Note: the PDK is modified. The flow below ran on IHP SG13G2 with a modified .lib file, in which the cells' delays, pin capacitances and power were randomly rescaled. The results are therefore not those of the original IHP SG13G2. The other PDK files (.lef, .gds, wire RC) are unchanged.

$ cat src/rtl/dpwm_pkg.sv
// -----------------------------------------------------------------------------
// dpwm_pkg
// Shared definitions for the pushbutton front end of the PWM controller.
//   - canal_estado_t : per-channel debounce state machine encoding
//   - *_DEF          : board-level timing defaults (100 MHz clock)
//   - ancho_contador : counter width needed to hold a given maximum count
// Keeping the timing defaults here lets the board build and any reduced
// simulation build pick their values from a single place.
// -----------------------------------------------------------------------------
package dpwm_pkg;

    typedef enum logic [1:0] {
        IDLE      = 2'd0,
        DEB_PRESS = 2'd1,
        HELD      = 2'd2,
        DEB_REL   = 2'd3
    } canal_estado_t;

    // 5 ms debounce, 500 ms first repeat, 100 ms repeat period at 100 MHz
    localparam int unsigned DEB_CYCLES_DEF = 500000;
    localparam int unsigned REP_DELAY_DEF  = 50000000;
    localparam int unsigned REP_PERIOD_DEF = 10000000;

    // One spare bit above $clog2 so the maximum value itself always fits
    function automatic int unsigned ancho_contador(input int unsigned max_cuenta);
        return $clog2(max_cuenta) + 1;
    endfunction

endpackage

$ cat src/rtl/canal_boton.sv
// -----------------------------------------------------------------------------
// canal_boton
// One conditioned pushbutton channel: two-flop synchroniser, debounce FSM
// and, when REPEAT_EN is set, an auto-repeat generator while the button is
// held. Produces a registered single-cycle press pulse.
// Ports:
//   clk    : system clock
//   reset  : asynchronous active-low reset
//   boton  : raw asynchronous button level, active high
//   pulso  : one-cycle pulse per accepted press / auto-repeat step
// -----------------------------------------------------------------------------
module canal_boton
    import dpwm_pkg::*;
#(
    parameter int unsigned DEB_CYCLES = DEB_CYCLES_DEF,
    parameter int unsigned REP_DELAY  = REP_DELAY_DEF,
    parameter int unsigned REP_PERIOD = REP_PERIOD_DEF,
    parameter bit          REPEAT_EN  = 1'b1
) (
    input  logic clk,
    input  logic reset,
    input  logic boton,
    output logic pulso
);

    localparam int unsigned DEB_W   = ancho_contador(DEB_CYCLES);
    localparam int unsigned REP_MAX = REP_DELAY + REP_PERIOD;
    localparam int unsigned REP_W   = ancho_contador(REP_MAX);

    localparam logic [DEB_W-1:0] DEB_UNO = DEB_W'(1);
    localparam logic [DEB_W-1:0] DEB_FIN = DEB_W'(DEB_CYCLES);
    localparam logic [REP_W-1:0] REP_UNO = REP_W'(1);
    localparam logic [REP_W-1:0] REP_INI = REP_W'(REP_DELAY);
    localparam logic [REP_W-1:0] REP_FIN = REP_W'(REP_MAX);

    logic                sync_a;
    logic                sync_s;
    canal_estado_t       estado;
    logic [DEB_W-1:0]    cuenta_deb;
    logic [REP_W-1:0]    cuenta_rep;
    logic [REP_W-1:0]    rep_sig;

    // Two-flop synchroniser; the FSM only ever looks at sync_s
    always_ff @(posedge clk or negedge reset) begin
        if (!reset) begin
            sync_a <= 1'b0;
            sync_s <= 1'b0;
        end else begin
            sync_a <= boton;
            sync_s <= sync_a;
        end
    end

    always_comb rep_sig = cuenta_rep + REP_UNO;

    // Debounce / hold FSM with registered pulse output.
    // The repeat counter runs from 0 up to REP_DELAY+REP_PERIOD and then
    // folds back to REP_DELAY, so it never needs more range than that window;
    // a pulse fires at both REP_DELAY and the fold point.
    // A short release glitch (DEB_REL back to HELD) leaves the repeat counter
    // untouched so the repeat schedule simply resumes.
    always_ff @(posedge clk or negedge reset) begin
        if (!reset) begin
            estado     <= IDLE;
            cuenta_deb <= '0;
            cuenta_rep <= '0;
            pulso      <= 1'b0;
        end else begin
            pulso <= 1'b0;
            case (estado)
                IDLE: begin
                    if (sync_s) begin
                        estado     <= DEB_PRESS;
                        cuenta_deb <= DEB_UNO;
                    end
                end
                DEB_PRESS: begin
                    if (!sync_s) begin
                        estado <= IDLE;
                    end else if (cuenta_deb == DEB_FIN) begin
                        estado     <= HELD;
                        cuenta_rep <= '0;
                        pulso      <= 1'b1;
                    end else begin
                        cuenta_deb <= cuenta_deb + DEB_UNO;
                    end
                end
                HELD: begin
                    if (!sync_s) begin
                        estado     <= DEB_REL;
                        cuenta_deb <= DEB_UNO;
                    end else if (REPEAT_EN) begin
                        if ((rep_sig == REP_INI) || (rep_sig == REP_FIN)) begin
                            pulso <= 1'b1;
                        end
                        cuenta_rep <= (rep_sig == REP_FIN) ? REP_INI : rep_sig;
                    end
                end
                DEB_REL: begin
                    if (sync_s) begin
                        estado <= HELD;
                    end else if (cuenta_deb == DEB_FIN) begin
                        estado     <= IDLE;
                        cuenta_rep <= '0;
                    end else begin
                        cuenta_deb <= cuenta_deb + DEB_UNO;
                    end
                end
                default: begin
                    estado <= IDLE;
                end
            endcase
        end
    end

endmodule

$ cat src/rtl/acondicionador_botones.sv
// -----------------------------------------------------------------------------
// acondicionador_botones
// Front end for the three raw pushbuttons of the PWM controller. Each button
// is conditioned by a canal_boton instance; increase/decrease auto-repeat,
// option select does not. Increase and decrease pulses that land on the same
// cycle cancel each other.
// Ports:
//   clk        : system clock (100 MHz)
//   reset      : asynchronous active-low reset
//   aumentar   : raw increase button, active high
//   disminuir  : raw decrease button, active high
//   seleccion  : raw option button, active high
//   au         : one-cycle increase pulse
//   dis        : one-cycle decrease pulse
//   sel        : one-cycle option pulse
// -----------------------------------------------------------------------------
module acondicionador_botones
    import dpwm_pkg::*;
#(
    parameter int unsigned DEB_CYCLES = DEB_CYCLES_DEF,
    parameter int unsigned REP_DELAY  = REP_DELAY_DEF,
    parameter int unsigned REP_PERIOD = REP_PERIOD_DEF
) (
    input  logic clk,
    input  logic reset,
    input  logic aumentar,
    input  logic disminuir,
    input  logic seleccion,
    output logic au,
    output logic dis,
    output logic sel
);

    logic raw_au;
    logic raw_dis;
    logic raw_sel;

    canal_boton #(
        .DEB_CYCLES (DEB_CYCLES),
        .REP_DELAY  (REP_DELAY),
        .REP_PERIOD (REP_PERIOD),
        .REPEAT_EN  (1'b1)
    ) u_canal_au (
        .clk   (clk),
        .reset (reset),
        .boton (aumentar),
        .pulso (raw_au)
    );

    canal_boton #(
        .DEB_CYCLES (DEB_CYCLES),
        .REP_DELAY  (REP_DELAY),
        .REP_PERIOD (REP_PERIOD),
        .REPEAT_EN  (1'b1)
    ) u_canal_dis (
        .clk   (clk),
        .reset (reset),
        .boton (disminuir),
        .pulso (raw_dis)
    );

    canal_boton #(
        .DEB_CYCLES (DEB_CYCLES),
        .REP_DELAY  (REP_DELAY),
        .REP_PERIOD (REP_PERIOD),
        .REPEAT_EN  (1'b0)
    ) u_canal_sel (
        .clk   (clk),
        .reset (reset),
        .boton (seleccion),
        .pulso (raw_sel)
    );

    // Output registers; coincident increase/decrease requests are ambiguous,
    // so both are dropped rather than letting one win
    always_ff @(posedge clk or negedge reset) begin
        if (!reset) begin
            au  <= 1'b0;
            dis <= 1'b0;
            sel <= 1'b0;
        end else begin
            au  <= raw_au & ~raw_dis;
            dis <= raw_dis & ~raw_au;
            sel <= raw_sel;
        end
    end

endmodule

$ cat config.mk
export PLATFORM = ihp-sg13g2
export DESIGN_NAME = acondicionador_botones
export DESIGN_NICKNAME = d
export VERILOG_FILES = /design/src/rtl/dpwm_pkg.sv /design/src/rtl/canal_boton.sv /design/src/rtl/acondicionador_botones.sv
export SDC_FILE = /design/constraint.sdc
export NUM_CORES = 1
export LEC_CHECK = 0
export BUFFER_PORTS_ARGS = -buffer_cell sg13g2_buf_4
export CAP_MARGIN = 10
export CORE_ASPECT_RATIO = 0.5
export CORE_MARGIN = 20
export CORE_UTILIZATION = 63
export CTS_CLUSTER_DIAMETER = 40
export CTS_CLUSTER_SIZE = 7
export DETAILED_ROUTE_END_ITERATION = 16
export GPL_ROUTABILITY_DRIVEN = 0
export GPL_TIMING_DRIVEN = 0
export LIB_FILES = /design/modified/sg13g2_stdcell_typ_1p20V_25C.lib
export PLACE_DENSITY_LB_ADDON = 0.2
export RECOVER_POWER = 50
export SKIP_CTS_REPAIR_TIMING = 1
export SLEW_MARGIN = 20
export SYNTH_ARGS = -nofsm -noshare
export SYNTH_HDL_FRONTEND = slang
export SYNTH_HIERARCHICAL = 1
export SYNTH_SLANG_ARGS = --single-unit
$ cat constraint.sdc
create_clock -name clk -period 2.96 [get_ports clk]
set_clock_uncertainty 0.05 [all_clocks]
set_input_delay 0.148 -clock clk [delete_from_list [all_inputs] [get_ports clk]]
set_output_delay 0.148 -clock clk [all_outputs]
set_load 0.02 [all_outputs]
$ cat ihp-sg13g2_excerpts/config.mk
# Excerpt of ihp-sg13g2/config.mk
# A value set with ?= is a default, which the design's own settings replace.
export DONT_USE_CELLS += \
sg13g2_lgcp_1 \
sg13g2_sighold \
sg13g2_slgcp_1 \
sg13g2_dfrbp_2
export IO_PLACER_V ?= Metal2
export IO_PLACER_H ?= Metal3
export CORE_MARGIN ?= 17.5
export PLACE_DENSITY ?= 0.65
export MIN_ROUTING_LAYER    ?= Metal2
export MAX_ROUTING_LAYER    ?= Metal5
$ cat ihp-sg13g2_excerpts/tech.lef
# Excerpt of ihp-sg13g2/lef/sg13g2_tech.lef
LAYER Metal1
  TYPE ROUTING ;
  DIRECTION HORIZONTAL ;
  PITCH 0.42 ;
  WIDTH 0.16 ;
END Metal1
LAYER Metal2
  TYPE ROUTING ;
  DIRECTION VERTICAL ;
  PITCH 0.48 ;
  WIDTH 0.20 ;
END Metal2
LAYER Metal3
  TYPE ROUTING ;
  DIRECTION HORIZONTAL ;
  PITCH 0.42 ;
  WIDTH 0.20 ;
END Metal3
LAYER Metal4
  TYPE ROUTING ;
  DIRECTION VERTICAL ;
  PITCH 0.48 ;
  WIDTH 0.20 ;
END Metal4
LAYER Metal5
  TYPE ROUTING ;
  DIRECTION HORIZONTAL ;
  PITCH 0.42 ;
  WIDTH 0.20 ;
END Metal5
# Excerpt of ihp-sg13g2/lef/sg13g2_stdcell.lef
SITE CoreSite
  CLASS CORE ;
  SIZE 0.48 BY 3.78 ;
END CoreSite
$ cat ihp-sg13g2_excerpts/setRC.tcl
# Excerpt of ihp-sg13g2/setRC.tcl
# kohm/um and pF/um, for estimates until the routed wires are extracted.
set_layer_rc -layer Metal2 -resistance 2.53519E-03 -capacitance 1.69121E-04
set_layer_rc -layer Metal3 -resistance 1.54329E-03 -capacitance 1.82832E-04
set_layer_rc -layer Metal4 -resistance 6.31424E-04 -capacitance 1.66454E-04
set_layer_rc -layer Metal5 -resistance 6.84051E-04 -capacitance 8.57431E-05
set_wire_rc -signal -resistance 2.07259E-03 -capacitance 1.73072E-04
set_wire_rc -clock -resistance 2.48603E-03 -capacitance 1.44812E-04
$ cat ihp-sg13g2_excerpts/modified/cells.lib
/* modified .lib (not the original values) */
/* An excerpt, not the whole library; the values are the modified ones that the flow read. It holds,
   for a selection of cell families, the type with the most total area after synthesis of run 1. It
   also covers part of the worst setup path after synthesis of run 1. Delay tables are given for
   some arcs of that path, cut to the rows and columns near its slews and loads. Of an arc's
   conditions, only those that set its delay on the path are kept. The other tables are samples, cut
   to their first index points. Everything else is left out. */
/* /design/modified/sg13g2_stdcell_typ_1p20V_25C.lib (modified) */
library (sg13g2_stdcell_typ_1p20V_25C) {
  delay_model : table_lookup;
  capacitive_load_unit (1,pf);
  leakage_power_unit : "1pW";
  time_unit : "1ns";
  voltage_unit : "1V";
  nom_voltage : 1.2;
  power_lut_template (POWER_7x7ds1) {
    variable_1 : input_transition_time;
    variable_2 : total_output_net_capacitance;
  }
  lu_table_template (TIMING_DELAY_7x7ds1) {
    variable_1 : input_net_transition;
    variable_2 : total_output_net_capacitance;
  }
  power_lut_template (passive_POWER_7x1ds1) {
    variable_1 : input_transition_time;
  }
  cell (sg13g2_a21oi_1) {
    area : 9.072;
    cell_leakage_power : 105.319;
    pin (Y) {
      direction : "output";
      function : "!((A1*A2)+B1)";
    }
    pin (A1) {
      direction : "input";
      capacitance : 0.002381;
    }
    pin (A2) {
      direction : "input";
      capacitance : 0.0024091;
    }
    pin (B1) {
      direction : "input";
      capacitance : 0.00227385;
    }
  }
  cell (sg13g2_a221oi_1) {
    area : 14.5152;
    pin (Y) {
      direction : "output";
      function : "!((A1*A2)+(B1*B2)+C1)";
      timing () {
        related_pin : "B1";
        timing_sense : negative_unate;
        timing_type : combinational;
        when : "(A1 * !A2 * B2 * !C1)";
        cell_rise (TIMING_DELAY_7x7ds1) {
          index_1 ("0.0186, 0.0966, 0.174");
          index_2 ("0.001, 0.0234, 0.039");
          values ( \
            "0.14888, 0.462122, 0.676708", \
            "0.190484, 0.508482, 0.723999", \
            "0.220874, 0.548991, 0.765049" \
          );
        }
      }
    }
    pin (A1) {
      direction : "input";
      capacitance : 0.00234357;
    }
    pin (A2) {
      direction : "input";
      capacitance : 0.00237195;
    }
    pin (B1) {
      direction : "input";
      capacitance : 0.00231038;
    }
    pin (B2) {
      direction : "input";
      capacitance : 0.00238627;
    }
    pin (C1) {
      direction : "input";
      capacitance : 0.00225616;
    }
  }
  cell (sg13g2_and2_1) {
    area : 9.072;
    cell_leakage_power : 213.296;
    pin (X) {
      direction : "output";
      function : "(A*B)";
      timing () {
        related_pin : "A";
        timing_sense : positive_unate;
        timing_type : combinational;
        cell_rise (TIMING_DELAY_7x7ds1) {
          index_1 ("0.0186, 0.0966");
          index_2 ("0.001, 0.0234, 0.039");
          values ( \
            "0.0835348, 0.170203, 0.225269", \
            "0.124094, 0.211989, 0.266959" \
          );
        }
      }
    }
    pin (A) {
      direction : "input";
      capacitance : 0.0029748;
    }
    pin (B) {
      direction : "input";
      capacitance : 0.00296726;
    }
  }
  cell (sg13g2_buf_1) {
    area : 7.2576;
    cell_leakage_power : 142.309;
    pin (X) {
      direction : "output";
      function : "A";
    }
    pin (A) {
      direction : "input";
      capacitance : 0.00212759;
    }
  }
  cell (sg13g2_buf_4) {
    area : 14.5152;
    pin (X) {
      direction : "output";
      function : "A";
      timing () {
        related_pin : "A";
        timing_sense : positive_unate;
        timing_type : combinational;
        cell_fall (TIMING_DELAY_7x7ds1) {
          index_1 ("0.0186, 0.0966");
          index_2 ("0.001, 0.0936, 0.156");
          values ( \
            "0.0611957, 0.124113, 0.158818", \
            "0.0978482, 0.161754, 0.196612" \
          );
        }
      }
    }
    pin (A) {
      direction : "input";
      capacitance : 0.00348002;
    }
  }
  cell (sg13g2_dfrbpq_1) {
    area : 48.9888;
    cell_leakage_power : 428.833;
    pin (Q) {
      direction : "output";
      function : "IQ";
      timing () {
        related_pin : "CLK";
        timing_sense : non_unate;
        timing_type : rising_edge;
        cell_rise (TIMING_DELAY_7x7ds1) {
          index_1 ("0.0186, 0.0966");
          index_2 ("0.001, 0.0234, 0.039");
          values ( \
            "0.184448, 0.261436, 0.312549", \
            "0.228782, 0.306448, 0.357698" \
          );
        }
      }
    }
    pin (CLK) {
      direction : "input";
      capacitance : 0.00296356;
      internal_power () {
        rise_power (passive_POWER_7x1ds1) {
          index_1 ("0.0186, 0.0966, 0.174");
          values ( \
            "0.0113782, 0.0109803, 0.0110075" \
          );
        }
      }
    }
    pin (D) {
      direction : "input";
      capacitance : 0.00151899;
    }
    pin (RESET_B) {
      direction : "input";
      capacitance : 0.00544273;
    }
    ff (IQ,IQN) {
      clear : "RESET_B'";
      clocked_on : "CLK";
      next_state : "D";
    }
  }
  cell (sg13g2_inv_1) {
    area : 5.4432;
    cell_leakage_power : 73.0837;
    pin (Y) {
      direction : "output";
      function : "!(A)";
      timing () {
        related_pin : "A";
        timing_sense : negative_unate;
        timing_type : combinational;
        cell_rise (TIMING_DELAY_7x7ds1) {
          index_1 ("0.0186, 0.0966, 0.174");
          index_2 ("0.001, 0.0234, 0.039");
          values ( \
            "0.0265285, 0.109517, 0.165297", \
            "0.0513851, 0.164319, 0.222321", \
            "0.0638025, 0.207729, 0.272496" \
          );
        }
      }
    }
    pin (A) {
      direction : "input";
      capacitance : 0.00246601;
    }
  }
  cell (sg13g2_mux2_1) {
    area : 18.144;
    cell_leakage_power : 221.705;
    pin (X) {
      direction : "output";
      function : "(!S*A0)+(S*A1)";
      timing () {
        related_pin : "A0";
        timing_sense : positive_unate;
        timing_type : combinational;
        cell_rise (TIMING_DELAY_7x7ds1) {
          index_1 ("0.0186, 0.0966, 0.174");
          index_2 ("0.001, 0.0234");
          values ( \
            "0.0816506, 0.154637", \
            "0.118354, 0.191684", \
            "0.14333, 0.217583" \
          );
        }
      }
    }
    pin (A0) {
      direction : "input";
      capacitance : 0.00225225;
    }
    pin (A1) {
      direction : "input";
      capacitance : 0.00233653;
    }
    pin (S) {
      direction : "input";
      capacitance : 0.00409075;
    }
  }
  cell (sg13g2_nand3_1) {
    area : 9.072;
    cell_leakage_power : 106.365;
    pin (Y) {
      direction : "output";
      function : "!(A*B*C)";
    }
    pin (A) {
      direction : "input";
      capacitance : 0.00339813;
    }
    pin (B) {
      direction : "input";
      capacitance : 0.0035512;
    }
    pin (C) {
      direction : "input";
      capacitance : 0.00351542;
    }
  }
  cell (sg13g2_nand4_1) {
    area : 10.8864;
    pin (Y) {
      direction : "output";
      function : "!(A*B*C*D)";
      timing () {
        related_pin : "D";
        timing_sense : negative_unate;
        timing_type : combinational;
        cell_fall (TIMING_DELAY_7x7ds1) {
          index_1 ("0.0966, 0.174, 0.3294");
          index_2 ("0.001, 0.0234");
          values ( \
            "0.150136, 0.400179", \
            "0.17457, 0.432542", \
            "0.210436, 0.488541" \
          );
        }
      }
    }
    pin (A) {
      direction : "input";
      capacitance : 0.00338782;
    }
    pin (B) {
      direction : "input";
      capacitance : 0.0035522;
    }
    pin (C) {
      direction : "input";
      capacitance : 0.0035743;
    }
    pin (D) {
      direction : "input";
      capacitance : 0.00353922;
    }
  }
  cell (sg13g2_nor2_1) {
    area : 7.2576;
    cell_leakage_power : 69.6557;
    pin (Y) {
      direction : "output";
      function : "!(A+B)";
      internal_power () {
        related_pin : "B";
        rise_power (POWER_7x7ds1) {
          index_1 ("0.0186, 0.0966");
          index_2 ("0.001, 0.0234");
          values ( \
            "0.00128822, 0.00152917", \
            "0.00124011, 0.00138309" \
          );
        }
      }
    }
    pin (A) {
      direction : "input";
      capacitance : 0.003588;
    }
    pin (B) {
      direction : "input";
      capacitance : 0.00344449;
    }
  }
  cell (sg13g2_nor4_2) {
    area : 21.7728;
    pin (Y) {
      direction : "output";
      function : "!(A+B+C+D)";
      timing () {
        related_pin : "B";
        timing_sense : negative_unate;
        timing_type : combinational;
        cell_rise (TIMING_DELAY_7x7ds1) {
          index_1 ("0.0186, 0.0966, 0.174");
          index_2 ("0.001, 0.0468");
          values ( \
            "0.123426, 0.442202", \
            "0.152856, 0.473173", \
            "0.172009, 0.497805" \
          );
        }
      }
    }
    pin (A) {
      direction : "input";
      capacitance : 0.00679548;
    }
    pin (B) {
      direction : "input";
      capacitance : 0.00674625;
    }
    pin (C) {
      direction : "input";
      capacitance : 0.00669303;
    }
    pin (D) {
      direction : "input";
      capacitance : 0.00653008;
    }
  }
  cell (sg13g2_o21ai_1) {
    area : 9.072;
    cell_leakage_power : 126.64;
    pin (Y) {
      direction : "output";
      function : "!((A1+A2)*B1)";
      timing () {
        related_pin : "A1";
        timing_sense : negative_unate;
        timing_type : combinational;
        cell_fall (TIMING_DELAY_7x7ds1) {
          index_1 ("0.0186, 0.0966");
          index_2 ("0.001, 0.0234");
          values ( \
            "0.0741483, 0.226214", \
            "0.11714, 0.282488" \
          );
        }
      }
      internal_power () {
        related_pin : "B1";
        rise_power (POWER_7x7ds1) {
          index_1 ("0.0186, 0.0966, 0.174");
          index_2 ("0.001, 0.0234, 0.039");
          values ( \
            "0.00105295, 0.00137225, 0.00136751", \
            "0.00095759, 0.0012255, 0.00124973", \
            "0.00104978, 0.00113556, 0.00122034" \
          );
        }
      }
    }
    pin (A1) {
      direction : "input";
      capacitance : 0.00300068;
    }
    pin (A2) {
      direction : "input";
      capacitance : 0.00297313;
    }
    pin (B1) {
      direction : "input";
      capacitance : 0.00285657;
    }
  }
  cell (sg13g2_or2_1) {
    area : 9.072;
    cell_leakage_power : 108.001;
    pin (X) {
      direction : "output";
      function : "(A+B)";
    }
    pin (A) {
      direction : "input";
      capacitance : 0.00199969;
    }
    pin (B) {
      direction : "input";
      capacitance : 0.00186067;
    }
  }
  cell (sg13g2_or4_2) {
    area : 16.3296;
    pin (X) {
      direction : "output";
      function : "(A+B+C+D)";
      timing () {
        related_pin : "A";
        timing_sense : positive_unate;
        timing_type : combinational;
        cell_fall (TIMING_DELAY_7x7ds1) {
          index_1 ("0.3294, 0.6408");
          index_2 ("0.001, 0.0468, 0.078");
          values ( \
            "0.351413, 0.473362, 0.525567", \
            "0.402738, 0.529858, 0.582975" \
          );
        }
      }
    }
    pin (A) {
      direction : "input";
      capacitance : 0.00208002;
    }
    pin (B) {
      direction : "input";
      capacitance : 0.00202106;
    }
    pin (C) {
      direction : "input";
      capacitance : 0.00199544;
    }
    pin (D) {
      direction : "input";
      capacitance : 0.00192623;
    }
  }
  cell (sg13g2_xnor2_1) {
    area : 14.5152;
    cell_leakage_power : 173.343;
    pin (Y) {
      direction : "output";
      function : "!(A^B)";
      timing () {
        related_pin : "B";
        timing_sense : non_unate;
        timing_type : combinational;
        cell_fall (TIMING_DELAY_7x7ds1) {
          index_1 ("0.0966, 0.174, 0.3294");
          index_2 ("0.001, 0.0234");
          values ( \
            "0.0587516, 0.151003", \
            "0.0724909, 0.178073", \
            "0.0902207, 0.222745" \
          );
        }
      }
    }
    pin (A) {
      direction : "input";
      capacitance : 0.00590288;
    }
    pin (B) {
      direction : "input";
      capacitance : 0.00534273;
    }
  }
}
Results with the modified .lib:
After elaboration in Yosys (flattened, before gate mapping) --
Cells that the tools add are included.
Operators by class: add/sub/neg operators 5, eq/ne operators 36, muxes and demuxes 64, bitwise logic cells 4, reduce and logical (&&, ||, !) cells 15
Operators with widths (number):
- two-way mux 20 bit | 15
- two-way mux 27 bit | 10
- one-hot mux 20 bit (4 select lines) | 3
- one-hot mux 27 bit (3 select lines) | 2
- equality test 27 x 26 -> 1 bit, second input constant | 4
- adder 20 x 1 -> 20 bit, second input constant | 3
- equality test 20 x 19 -> 1 bit, second input constant | 3
- adder 27 x 1 -> 27 bit, second input constant | 2
- two-way mux 2 bit | 18
- AND reduction 4 bit | 8
- one-hot mux 2 bit (4 select lines) | 3
- != test 2 x 1 -> 1 bit, second input constant | 8
- equality test 2 bit, second input constant | 6
- != test 2 bit, second input constant | 6
- two-way mux 1 bit | 11
- != test 3 x 1 -> 1 bit, second input constant | 3
- != test 3 bit, second input constant | 3
- equality test 2 x 1 -> 1 bit, second input constant | 3
- logical NOT 2 bit | 3
- nonzero test 3 bit | 2
- one-hot mux 1 bit (2 select lines) | 2
- AND 1 bit | 2
- logical OR 1 bit | 2
- NOT 1 bit | 2
Word-level totals: bits in registers 132, bits of input ports 5, logic and storage cells 144

Depth between registers and ports, before layout --
Gate-level depths: netlist of run 1.
word-level depth 6, mapped depth 10, mapped depth without buffers 7

Modules after synthesis --
Netlist of run 1, hierarchy kept.
By module, submodules not included:
- canal_boton at u_canal_au | times used 1, cells each 381, area an instance 5678.9 sq um, sequential area each 2547.4 sq um
- canal_boton at u_canal_dis | times used 1, cells each 351, area an instance 5484.6 sq um, sequential area each 2547.4 sq um
- canal_boton at u_canal_sel | times used 1, cells each 144, area an instance 2405.9 sq um, sequential area each 1224.7 sq um
- acondicionador_botones | times used 1, cells each 5, area an instance 165.1 sq um, sequential area each 147.0 sq um

Worst setup path after synthesis of run 1 --
No wires, ideal clock.
path type flip-flop to flip-flop, start point register u_canal_dis.cuenta_rep[8], end point register u_canal_dis.cuenta_rep[12], library setup time 0.183 ns, data arrival time 2.102 ns, required time 2.727 ns, path slack 0.625 ns, stages on the path, launching flop included 10, clock period less this slack 2.335 ns, path through dfrbpq_1 > nand4_1 > or4_2 > buf_4 > nor3_2 > xnor2_1 > nor4_2 > buf_8 > o21ai_1 > a221oi_1
Between the ends: word-level cells in the longest chain between the ends 5
RTL lines:
- start: declaration | RTL line canal_boton.sv:40 | logic [REP_W-1:0] cuenta_rep;
- start signal: assignment | RTL line canal_boton.sv:96 | cuenta_rep <= (rep_sig == REP_FIN) ? REP_INI : rep_sig;
- adder 27 x 1 -> 27 bit * | RTL line canal_boton.sv:54 | always_comb rep_sig = cuenta_rep + REP_UNO;
- equality test 27 x 26 -> 1 bit | RTL line canal_boton.sv:96
- two-way mux 27 bit * | RTL line canal_boton.sv:96
- two-way mux 27 bit * | RTL line canal_boton.sv:89 | if (!sync_s) begin
- one-hot mux 27 bit (3 select lines) * | RTL line canal_boton.sv:70 | case (estado)
Every way passes the cells marked *; elsewhere a longest branch is shown, timed or not. The select of a mux whose other input is x is not followed. A chain may end at the register's enable or synchronous reset.

Final worst setup path of run 1 --
start point register u_canal_dis.cuenta_rep[0], end point register u_canal_dis.cuenta_rep[12]
Same word-level chain as after synthesis.

The excerpt's cells in the synthesized netlist of run 1 --
Instances and area:
- dfrbpq_1 | number 132, total area 6466.5 sq um
- o21ai_1 | number 84, total area 762.0 sq um
- nor2_1 | number 83, total area 602.4 sq um
- nand3_1 | number 60, total area 544.3 sq um
- nand4_1 | number 48, total area 522.5 sq um
- xnor2_1 | number 23, total area 333.8 sq um
- a21oi_1 | number 31, total area 281.2 sq um
- inv_1 | number 50, total area 272.2 sq um
- and2_1 | number 26, total area 235.9 sq um
- mux2_1 | number 12, total area 217.7 sq um
- buf_1 | number 28, total area 203.2 sq um
- a221oi_1 | number 10, total area 145.2 sq um
- nor4_2 | number 5, total area 108.9 sq um
- or2_1 | number 8, total area 72.6 sq um
- buf_4 | number 3, total area 43.5 sq um
- or4_2 | number 2, total area 32.7 sq um
- other types (22) | number 276, total area 2889.9 sq um
- total | number 881, total area 13734.6 sq um

Cell delays on the worst setup path before layout of run 1 --
No wires, ideal clock.
Launch: path type flip-flop to flip-flop, launch clock arrival 0.0000 ns
Arcs:
- dfrbpq_1 | arc CLK->Q, transitions rise->rise, slew at the input 0.0000 ns, fanout 7, load capacitance 0.0245 pF, arc delay 0.2544 ns, arrival at the output 0.2544 ns
- nand4_1 | arc D->Y, transitions rise->fall, slew at the input 0.1270 ns, fanout 6, load capacitance 0.0219 pF, arc delay 0.3954 ns, arrival at the output 0.6498 ns
- or4_2 | arc A->X, transitions fall->fall, slew at the input 0.3735 ns, fanout 1, load capacitance 0.0033 pF, arc delay 0.3649 ns, arrival at the output 1.0147 ns
- buf_4 | arc A->X, transitions fall->fall, slew at the input 0.0634 ns, fanout 7, load capacitance 0.0273 pF, arc delay 0.1002 ns, arrival at the output 1.1150 ns
- nor3_2 | arc A->Y, transitions fall->rise, slew at the input 0.0360 ns, fanout 4, load capacitance 0.0152 pF, arc delay 0.1613 ns, arrival at the output 1.2763 ns
- xnor2_1 | arc B->Y, transitions rise->fall, slew at the input 0.1795 ns, fanout 3, load capacitance 0.0156 pF, arc delay 0.1423 ns, arrival at the output 1.4186 ns
- nor4_2 | arc B->Y, transitions fall->rise, slew at the input 0.1000 ns, fanout 4, load capacitance 0.0174 pF, arc delay 0.2687 ns, arrival at the output 1.6874 ns
- buf_8 | arc A->X, transitions rise->rise, slew at the input 0.2501 ns, fanout 10, load capacitance 0.0275 pF, arc delay 0.1439 ns, arrival at the output 1.8312 ns
- o21ai_1 | arc A1->Y, transitions rise->fall, slew at the input 0.0370 ns, fanout 1, load capacitance 0.0023 pF, arc delay 0.0934 ns, arrival at the output 1.9246 ns
- a221oi_1 | arc B1->Y, transitions fall->rise, slew at the input 0.0578 ns, fanout 1, load capacitance 0.0015 pF, arc delay 0.1769 ns, arrival at the output 2.1016 ns
End of the path: data arrival time 2.1016 ns, required time 2.7266 ns, path slack 0.6251 ns

Results with the modified .lib:
==> impl_metrics.py, run 1 <==
metrics = {
    "outcome": {
        "outcome": "complete, but fails checks",
        "violations": "fanout limit",
    },
    "yosys": {
        "syn-num-nets": 886,
        "ys.flop_type": "dfrbpq_1",
        "synth_cells": 881,
        "yosysWarnings": 6,
        "syn_area_per_cell_sq_um": 15.59,
        "synth_cell_types": 38,
        "ys_seq_area_share_pct": 47.08,
        "yosys_register_bits": 132,
        "syn-cell-area_sq_um": 13740,
    },
    "global_route": {
        "grt_busiest_layer": "Metal2",
        "metal3_usage_pct": 14.57,
        "grt_pass1_vias": 6746,
        "gr-usage-all-layers_pct": 9.302,
        "grtUsagemetal4_pct": 0.1086,
        "antenna_found_initial": 0,
        "grt_max_degree": 17,
        "grt_first_pass_wirelength_mm": 41.39,
        "gr-usage-metal2_pct": 23.49,
        "grt_remaining_overflow": 0,
    },
    "routing": {
        "drc": 0,
        "drt_first_pass_iters": 5,
        "vias": 7194,
        "viasPerCell": 7.158,
        "wl_mm": 25.59,
        "dr.first_iter.drc_count": 572,
        "antenna_left": 0,
        "wl_per_cell_microns": 25.46,
    },
    "floorplanning": {
        "die-width_microns": 248.8,
        "num_io_pins": 8,
        "rows": 26,
        "tap_cells": 0,
        "start_util_pct": 67.09,
        "dieArea_sq_um": 35930,
        "coreArea_sq_um": 20470,
        "die_y_microns": 144.4,
    },
    "min_path": {
        "hold_class": "in2async",
    },
    "sta": {
        "slew_viol_final": 0,
        "finalSetupViolations": 0,
        "drv_fanout": 1,
        "max_slew_margin_pct": 78.05,
        "fmax_mhz": 359.6,
        "hold_violations": 0,
        "rsz0062_at_grt": "no",
        "worst_slew_pin_slew_ns": 0.5505,
        "min_period_ns": 2.781,
        "fin_crit_sh_pct": 93.96,
    },
    "power": {
        "p_comb_share_pct": 2.9,
        "ir_worst_vdd_v": 0.003407,
        "p_per_area_nw_per_um2": 279.4,
        "p_leak_nw": 364.1,
        "internal_power_mw": 3.645,
        "finalPower_mw": 4.432,
        "swShare_pct": 17.75,
        "seq_power_share_pct": 58.6,
        "p_clk_share_pct": 38.5,
        "p_switching_mw": 0.7865,
    },
    "worst_setup_path": {
        "crit_path_end_kind": "register",
        "worstPathCellList": "buf_4 > buf_1 > nand4_1 > or4_2 > buf_4 > nor3_2 > xnor2_1 > nor4_2 > buf_8 > buf_1 > o21ai_1 > a221oi_1",
        "cpPeakStageDelay_ns": 0.31,
        "critPathArrivalTime_ns": 2.87,
        "critPathKind": "reg2reg",
        "cp.required_ns": 3.05,
        "start_kind": "register",
        "critPathSlowestCell": "or4_2",
        "critPathMaxFanout": 8,
    },
    "clocking": {
        "tritoncts.num_buffers": 49,
        "cts_tree": "done",
        "clock_latency_ns": 0.35,
        "cts-root-buf": "buf_8",
        "cts_sinks": 132,
        "cts_buffer_depth": 3,
        "h-tree-depth": 5,
        "clk_pin_slew_ns": 0.02,
    },
    "layout": {
        "diodes": 0,
        "layout_commonest_cell": "dfrbpq_1",
        "drive_gt1_share_pct": 8.657,
        "fin_util_pct": 77.48,
        "fillCellCount": 825,
        "areaGrowthSynthToFinish_pct": 15.50,
        "layout.nets": 1008,
        "layoutNonFillerInstCount": 1005,
        "final_cell_mix": "132 x dfrbpq_1, 92 x buf_1, 84 x o21ai_1, 83 x nor2_1, 68 x nand2_1",
    },
    "job": {
        "drv_cap": 0,
    },
    "placed_design": {
        "dp_hpwl_mm": 17.84,
        "port_buffers": 7,
        "placed_cells": 946,
    },
}
[power by group through the flow]
stage	clock network (mW)	logic (mW)	registers [mW]
after floorplan	0	0.0735	2.60
after global placement	0	0.111	2.61
after detailed placement	0	0.125	2.61
after CTS	1.72	0.127	2.60
after global routing	1.80	0.144	2.60
final	1.71	0.129	2.60
[metrics by stage]
step           cell area (sq um)  hold slack, ns  setup slack (ns)  setup TNS (ns)
5_1_grt                    15860          0.1687         0.0003686               0
3_3_place_gp               13840          0.1688            0.2862               0
2_1_floorplan              13740          0.1360            0.6251               0
4_1_cts                    15820         -0.1727          -0.04993        -0.04993
6_report                   15860          0.1508            0.1789               0
3_5_place_dp               14260          0.1695          -0.02174        -0.02174
[cells by family after synthesis]
family                 after synthesis  share of synthesized area, %
flip-flops                         132                         47.08
XOR/XNOR                            42                         4.439
AND/OR/NAND/NOR                    445                         30.67
multiplexers                        12                         1.585
AO/OA/AOI/OAI                      156                         11.37
buffers and inverters               94                         4.848
[flip-flops by register name, indices dropped and copies added (netlist names), 2 cells and up]
name,cells
u_canal_au/cuenta_rep,27
u_canal_au/estado,2
u_canal_dis/cuenta_rep,27
u_canal_sel/estado,2
u_canal_dis/cuenta_deb,20
u_canal_au/cuenta_deb,20
u_canal_dis/estado,2
u_canal_sel/cuenta_deb,20
[synth_stat cells (all sizes together) (16+ instances only)]
| library cell | number | area, sq um |
|---|---|---|
| xor2 | 19 | 275.8 |
| nor2b | 16 | 145.2 |
| nand2 | 68 | 493.5 |
| inv | 50 | 272.2 |
| a21o | 18 | 228.6 |
| nand4 | 48 | 522.5 |
| o21ai | 84 | 762.0 |
| a21oi | 32 | 295.7 |
| xnor2 | 23 | 333.8 |
| and2 | 27 | 246.8 |
| nor4 | 43 | 522.5 |
| dfrbpq | 132 | 6467 |
| nand3 | 60 | 544.3 |
| nor2 | 84 | 613.3 |
| buf | 44 | 393.7 |
| nor3 | 31 | 295.7 |
[final timing paths]
path,startpoint,to,slack (ns),depth (start not counted)
worst max-delay path,u_canal_dis/cuenta_rep[0]$_DFFE_PN0P_,u_canal_dis/cuenta_rep[12]$_DFFE_PN0P_,0.18,12
worst min-delay path,reset,u_canal_au/cuenta_deb[7]$_DFFE_PN0P_,0.15,2
worst max register to register,u_canal_dis/cuenta_rep[0]$_DFFE_PN0P_,u_canal_dis/cuenta_rep[12]$_DFFE_PN0P_,0.18,12
worst min register to register,u_canal_sel/pulso$_DFF_PN0_,sel$_DFF_PN0_,0.18,0
max in group asynchronous,reset,u_canal_dis/cuenta_rep[24]$_DFFE_PN0P_,1.93,5
min in group clk,u_canal_sel/pulso$_DFF_PN0_,sel$_DFF_PN0_,0.18,0
[layout make-up]
type | count | area, sq um | area share (%)
timing repair buffer | 71 | 566.1 | 3.569
sequential | 132 | 6467 | 40.76
clock buffer | 53 | 1562 | 9.848
multi-input combinational | 655 | 6603 | 41.62
inverter | 50 | 272.2 | 1.716
buffer | 44 | 393.7 | 2.482
[routing by layer]
layer / vias up / wire length [microns]
Metal1: 3511 / -
Metal2: 3315 / 12930
Metal3: 358 / 11070
Metal4: 10 / 1543
Metal5: - / 43
[worst max-delay path, delay by kind of cell (launching register included)]
family	cells	cell delay, ns
flops	1	0.21
xor+xnor	1	0.19
simple gates	4	1.07
buf+inv	5	0.67
compound gates	2	0.41
Power figures use the tool's default switching activity.
==> run 2: changes to the inputs <==
--- a/config.mk
+++ b/config.mk
@@ -9,7 +9,7 @@
 export CAP_MARGIN = 10
 export CORE_ASPECT_RATIO = 0.5
 export CORE_MARGIN = 20
-export CORE_UTILIZATION = 63
+export CORE_UTILIZATION = 62
 export CTS_CLUSTER_DIAMETER = 40
 export CTS_CLUSTER_SIZE = 7
 export DETAILED_ROUTE_END_ITERATION = 16
@@ -22,5 +22,4 @@
 export SLEW_MARGIN = 20
 export SYNTH_ARGS = -nofsm -noshare
 export SYNTH_HDL_FRONTEND = slang
-export SYNTH_HIERARCHICAL = 1
 export SYNTH_SLANG_ARGS = --single-unit
Results with the modified .lib:
==> run 2 against run 1 <==
Net effect: the run still ends with fanout limit unresolved; utilization shrank 1.6 points; cell count shrank 3.9%; combinational power rose by 25%; worst hold slack improved by 0.024 ns; routed wire length is 5.7% lower; highest routed layer unchanged; sequential cell count unchanged; synthesized cell count fell by 3.6%.
==> impl_metrics.py, run 2 <==
metrics = {
    "sta": {
        "finalSetupViolations": 0,
        "whs_ns": 0.1746,
        "fmax_mhz": 363.1,
        "fin_setup_tns_ns": 0,
        "min_period_ns": 2.754,
        "slew_viol_final": 0,
        "max_slew_margin_pct": 79.78,
        "worst_slew_pin_slew_ns": 0.5071,
        "hold_violations": 0,
        "fin_crit_sh_pct": 93.04,
        "rsz0062_at_grt": "no",
        "drv_fanout": 1,
    },
    "layout": {
        "fin_util_pct": 75.86,
        "multi_input_area_sq_um": 5951,
        "diodes": 0,
        "areaGrowthSynthToFinish_pct": 15.75,
        "layoutNonFillerInstCount": 966,
        "layout_commonest_cell": "dfrbpq_1",
        "final_cell_mix": "132 x dfrbpq_1, 104 x buf_1, 94 x nor2_1, 75 x nand2_1, 67 x o21ai_1",
        "top_regs": "u_canal_au.cuenta_rep: 27 flops, u_canal_dis.cuenta_rep: 27 flops",
        "fillCellCount": 824,
        "seq_area_sq_um": 6467,
        "layout.nets": 969,
        "drive_gt1_share_pct": 8.385,
    },
    "routing": {
        "vias": 6597,
        "drt_first_pass_iters": 4,
        "antenna_left": 0,
        "viasPerCell": 6.829,
        "dr.first_iter.drc_count": 512,
        "wl_per_cell_microns": 24.97,
        "wl_mm": 24.12,
        "drc": 0,
    },
    "floorplanning": {
        "die_y_microns": 143.7,
        "num_io_pins": 8,
        "tap_cells": 0,
        "coreArea_sq_um": 20330,
        "start_util_pct": 65.54,
        "dieArea_sq_um": 35530,
        "rows": 26,
        "die-width_microns": 247.3,
    },
    "global_route": {
        "gr-usage-all-layers_pct": 8.979,
        "grt_remaining_overflow": 0,
        "grt_first_pass_wirelength_mm": 38.52,
        "antenna_found_initial": 0,
        "grt_max_degree": 17,
        "grt_pass1_vias": 6281,
    },
    "power": {
        "p_comb_share_pct": 3.6,
        "finalPower_mw": 4.461,
        "p_leak_nw": 383.6,
        "p_clk_share_pct": 38.6,
        "ir_worst_vdd_v": 0.002711,
        "swShare_pct": 17.91,
        "seq_power_share_pct": 57.7,
        "p_per_area_nw_per_um2": 289.2,
        "internal_power_mw": 3.662,
        "p_switching_mw": 0.7987,
    },
    "yosys": {
        "ys_seq_area_share_pct": 48.53,
        "syn-cell-area_sq_um": 13320,
        "synth_common_cells": "132 x dfrbpq_1, 94 x nor2_1, 75 x nand2_1",
        "synth_cell_types": 34,
        "synth.most_common_cell": "dfrbpq_1",
        "yosys_register_bits": 132,
        "syn_area_per_cell_sq_um": 15.69,
        "yosysWarnings": 1,
        "synth_top_area_cell": "dfrbpq_1",
        "yosysTopAreaCellShare_pct": 48.53,
        "syn-num-nets": 854,
        "synth_cells": 849,
        "yosys-top-cells-area": "dfrbpq_1 49%, nor2_1 5.1%, o21ai_1 4.6%",
        "ys.flop_type": "dfrbpq_1",
    },
    "job": {
        "drv_cap": 0,
    },
    "clocking": {
        "cts_sinks": 132,
        "h-tree-depth": 5,
        "clock_latency_ns": 0.35,
        "clk_pin_slew_ns": 0.02,
        "cts_tree": "done",
        "cts_buffer_depth": 3,
        "tritoncts.num_buffers": 49,
        "cts-root-buf": "buf_8",
    },
    "worst_setup_path": {
        "start_kind": "register",
        "r2r_start": "u_canal_au.cuenta_rep[8]$_DFFE_PN0P_",
        "crit_path_end_kind": "register",
        "cp.required_ns": 3.07,
        "critPathMaxFanout": 8,
        "cp-startpoint": "u_canal_au.cuenta_rep[8]$_DFFE_PN0P_",
        "critPathArrivalTime_ns": 2.86,
        "critPathKind": "reg2reg",
    },
    "min_path": {
        "hold_class": "reg2reg",
        "min_from": "u_canal_sel.sync_a$_DFF_PN0_",
    },
    "placed_design": {
        "port_buffers": 7,
        "placed_cells": 906,
        "dp_hpwl_mm": 16.45,
    },
    "outcome": {
        "violations": "fanout limit",
        "outcome": "complete, but fails checks",
    },
}
==> run 2: cell types whose count changed after synthesis, sizes merged, moves of 8 or more <==
cell   previous run  this run
nor2             84        94
a21o             18        10
buf              44        67
nor4             43        24
xnor2            23        32
nand4            48        37
o21ai            84        67
==> run 2: critical path, cell delays in order, from the launching register on <==
cell,delay (ns)
dfrbpq_1,0.21
buf_8,0.08
buf_1,0.17
nand3_1,0.27
nor3_2,0.18
buf_2,0.15
and4_2,0.29
xor2_1,0.16
nand4_1,0.30
buf_2,0.17
buf_1,0.17
or2_1,0.18
a21oi_1,0.16
==> run 2: through the flow <==
step,setup WS (ns),cell area [sq um]
6_report,0.2060,15420
3_3_place_gp,0.5048,13430
2_1_floorplan,0.8323,13330
5_1_grt,0.04025,15420
4_1_cts,0.1105,15350
3_5_place_dp,0.1893,13790
==> run 2: final cells by class <==
| class | count | share of cell area (%) |
|---|---|---|
| flip-flops and latches | 132 | 41.92 |
| multi-input cells | 601 | 38.58 |
| clock buffers | 53 | 10.13 |
| plain buffers | 67 | 4.141 |
| repair buffers | 64 | 3.482 |
| inverters | 49 | 1.741 |
==> run 2: kinds of logic after synthesis <==
family          after synthesis  synth area share [%]
simple gates                414                 28.36
flops                       132                 48.53
compound gates              122                 9.025
buf+inv                     116                 6.808
xor+xnor                     58                 6.318
mux                           7                0.9532
==> run 2: power groups by stage <==
stage          combinational [mW]  clock, mW  sequential, mW
3_5_place_dp                0.157          0            2.59
6_report                    0.161       1.72            2.58
4_1_cts                     0.160       1.73            2.58
5_1_grt                     0.180       1.81            2.58
2_1_floorplan              0.0997          0            2.59
3_3_place_gp                0.141          0            2.59
==> run 2: layer usage <==
layer   wire length [microns]  track usage (%)  vias to the layer above
Metal2                  12510            23.27                     3102
Metal3                  10420            13.78                      241
Metal5                     18                0                        -
Metal4                   1162           0.1804                        5
Metal1                      -                -                     3249
==> run 2: worst paths after layout <==
kind                                                         endpoint  slack [ns]  depth (start not counted)
min in group asynchronous           u_canal_sel.estado[0]$_DFFE_PN0P_        0.20                          2
max in group asynchronous       u_canal_sel.cuenta_deb[3]$_DFFE_PN0P_        2.09                          4
worst max-delay path                       u_canal_au.pulso$_DFF_PN0_        0.21                         12
worst max register to register             u_canal_au.pulso$_DFF_PN0_        0.21                         12
worst min register to register           u_canal_sel.sync_s$_DFF_PN0_        0.17                          0
worst min-delay path                     u_canal_sel.sync_s$_DFF_PN0_        0.17                          0
==> run 3: changes to the inputs <==
--- a/config.mk
+++ b/config.mk
@@ -18,6 +18,7 @@
 export LIB_FILES = /design/modified/sg13g2_stdcell_typ_1p20V_25C.lib
 export PLACE_DENSITY_LB_ADDON = 0.2
 export RECOVER_POWER = 50
+export REMOVE_ABC_BUFFERS = 1
 export SKIP_CTS_REPAIR_TIMING = 1
 export SLEW_MARGIN = 20
 export SYNTH_ARGS = -nofsm -noshare
==> constraint.sdc (replaced) <==
create_clock -name clk -period 2.96 [get_ports clk]
set_clock_uncertainty 0.05 [all_clocks]
set_input_delay 0.74 -clock clk [delete_from_list [all_inputs] [get_ports clk]]
set_output_delay 0.74 -clock clk [all_outputs]
set_load 0.02 [all_outputs]
Results with the modified .lib:
==> run 3 against run 2 <==
Net effect: register-to-register slack worse by 0.02 ns; fmax is 0.56% lower; clock power hardly changed; the run still ends with fanout limit unresolved; critical path depth is 3 lower; non-clock buffer count is 60 lower; combinational power is 22% lower; first-iteration DRC count is 31% lower; via count is 6.9% lower.
==> impl_metrics.py, run 3 (synthesis gave the netlist of run 2 again) <==
metrics = {
    "power": {
        "p_comb_share_pct": 2.9,
        "ir_worst_vdd_v": 0.005038,
        "p_leak_nw": 396.2,
        "p_switching_mw": 0.7814,
        "swShare_pct": 17.63,
        "seq_power_share_pct": 58.5,
        "p_per_area_nw_per_um2": 299.6,
        "internal_power_mw": 3.650,
        "p_clk_share_pct": 38.7,
    },
    "placed_design": {
        "detailedPlace.worstSlack_ns": 0.2707,
        "port_buffers": 7,
        "dp_hpwl_mm": 15.45,
    },
    "floorplanning": {
        "die-width_microns": 247.3,
        "tap_cells": 0,
        "rows": 26,
        "dieArea_sq_um": 35530,
        "start_util_pct": 65.54,
        "coreArea_sq_um": 20330,
        "die_y_microns": 143.7,
        "num_io_pins": 8,
    },
    "sta": {
        "max_slew_margin_pct": 79.47,
        "rsz0062_at_grt": "no",
        "worst_slew_pin_slew_ns": 0.5147,
        "postLayoutSetupSlackWorst_ns": 0.1905,
        "drv_fanout": 1,
        "fin_setup_tns_ns": 0,
        "fmax_mhz": 361.1,
        "hold_violations": 0,
        "fin_crit_sh_pct": 93.56,
        "min_period_ns": 2.769,
        "finalSetupViolations": 0,
        "whs_ns": 0.1766,
        "slew_viol_final": 0,
    },
    "worst_setup_path": {
        "critPathMaxFanout": 8,
        "crit_buf_inv": 2,
        "crit_path_end_kind": "register",
        "critPathSlowestCell": "and4_2",
        "start_kind": "register",
        "worstPathCellList": "buf_1 > nand3_1 > nor3_2 > and4_2 > xor2_1 > nand4_1 > buf_1 > nand2b_2 > a221oi_1",
        "cp_top_family": "simple AND/OR/NAND/NOR gates",
        "critPathArrivalTime_ns": 2.88,
        "path_common_cell": "buf_1",
        "cpPeakStageDelay_ns": 0.39,
        "cp.required_ns": 3.07,
        "critPathKind": "reg2reg",
    },
    "job": {
        "drv_cap": 0,
    },
    "clocking": {
        "cts_tree": "done",
        "clock_latency_ns": 0.35,
        "cts_sinks": 132,
        "tritoncts.num_buffers": 49,
        "cts_buffer_depth": 3,
        "h-tree-depth": 5,
        "clk_pin_slew_ns": 0.03,
        "cts-root-buf": "buf_8",
    },
    "global_route": {
        "grt_pass1_vias": 6004,
        "grt_max_degree": 17,
        "antenna_found_initial": 0,
        "grt_remaining_overflow": 0,
        "grt_first_pass_wirelength_mm": 36.30,
        "gr-usage-all-layers_pct": 8.415,
    },
    "layout": {
        "top_regs": "u_canal_au.cuenta_rep: 27 flops, u_canal_dis.cuenta_rep: 27 flops",
        "drive_gt1_share_pct": 6.623,
        "final_cell_mix": "132 x dfrbpq_1, 94 x nor2_1, 75 x nand2_1, 67 x o21ai_1, 67 x buf_1",
        "areaGrowthSynthToFinish_pct": 11.02,
        "layout_commonest_cell": "dfrbpq_1",
        "layout.nets": 909,
        "diodes": 0,
    },
    "outcome": {
        "outcome": "complete, but fails checks",
        "violations": "fanout limit",
    },
    "routing": {
        "wl_per_cell_microns": 24.23,
        "dr.first_iter.drc_count": 353,
        "drc": 0,
        "wl_mm": 21.96,
        "antenna_left": 0,
        "viasPerCell": 6.779,
        "vias": 6142,
        "drt_first_pass_iters": 4,
    },
    "min_path": {
        "hold_class": "reg2reg",
    },
}
run 3: through the flow:
| stage | instance area [sq um] | cells | power [mW] | util [%] |
|---|---|---|---|---|
| after global routing | 14790 | 906 | 4.553 | 72.76 |
| after floorplan | 12690 | 782 | 2.675 | - |
| final | 14790 | 906 | 4.432 | 72.76 |
| after CTS | 14790 | 903 | 4.449 | 72.76 |
| after global placement | 12790 | 789 | 2.720 | 62.89 |
| after detailed placement | 13230 | 850 | 2.735 | 65.07 |
run 3: per-layer routing:
metal	vias to the layer above	wire length (microns)	GRT usage (%)	share of wire, %
Metal4	2	808	0.09018	3.7
Metal1	3131	-	-	-
Metal5	-	8	0	0.036
Metal2	2817	11550	21.86	53
Metal3	192	9594	12.93	44
run 3: path summary, 6_finish.rpt:
check                                                      from                               endpoint  slack, ns  cells past startpoint
setup / recovery           u_canal_au.cuenta_rep[9]$_DFFE_PN0P_  u_canal_au.cuenta_rep[12]$_DFFE_PN0P_       0.19                      9
hold / removal                     u_canal_dis.sync_a$_DFF_PN0_           u_canal_dis.sync_s$_DFF_PN0_       0.18                      0
setup reg to reg           u_canal_au.cuenta_rep[9]$_DFFE_PN0P_  u_canal_au.cuenta_rep[12]$_DFFE_PN0P_       0.19                      9
hold reg to reg                    u_canal_dis.sync_a$_DFF_PN0_           u_canal_dis.sync_s$_DFF_PN0_       0.18                      0
max in group asynchronous                                 reset   u_canal_au.cuenta_deb[9]$_DFFE_PN0P_       1.23                      5
min in group asynchronous                                 reset  u_canal_dis.cuenta_deb[8]$_DFFE_PN0P_       0.96                      3
run 3: power by group through the flow:
stage	Clock, mW	Sequential [mW]	Combinational (mW)
after floorplan	0	2.60	0.0730
after global placement	0	2.61	0.108
after detailed placement	0	2.61	0.125
after CTS	1.73	2.59	0.127
after global routing	1.82	2.60	0.141
final	1.71	2.59	0.126
run 3: layout make-up:
class / instances / area (sq um)
clock buffer: 53 / 1562
sequential: 132 / 6467
multi-input combinational: 601 / 5951
inverter: 49 / 268.5
fill: 860 / 5539
timing repair buffer: 71 / 544.3
run 3: worst reg2reg max path, stage by stage, from the launching register on:
cell	delay (ns)
dfrbpq_1	0.21
buf_1	0.17
nand3_1	0.28
nor3_2	0.34
and4_2	0.39
xor2_1	0.19
nand4_1	0.21
buf_1	0.22
nand2b_2	0.28
a221oi_1	0.24
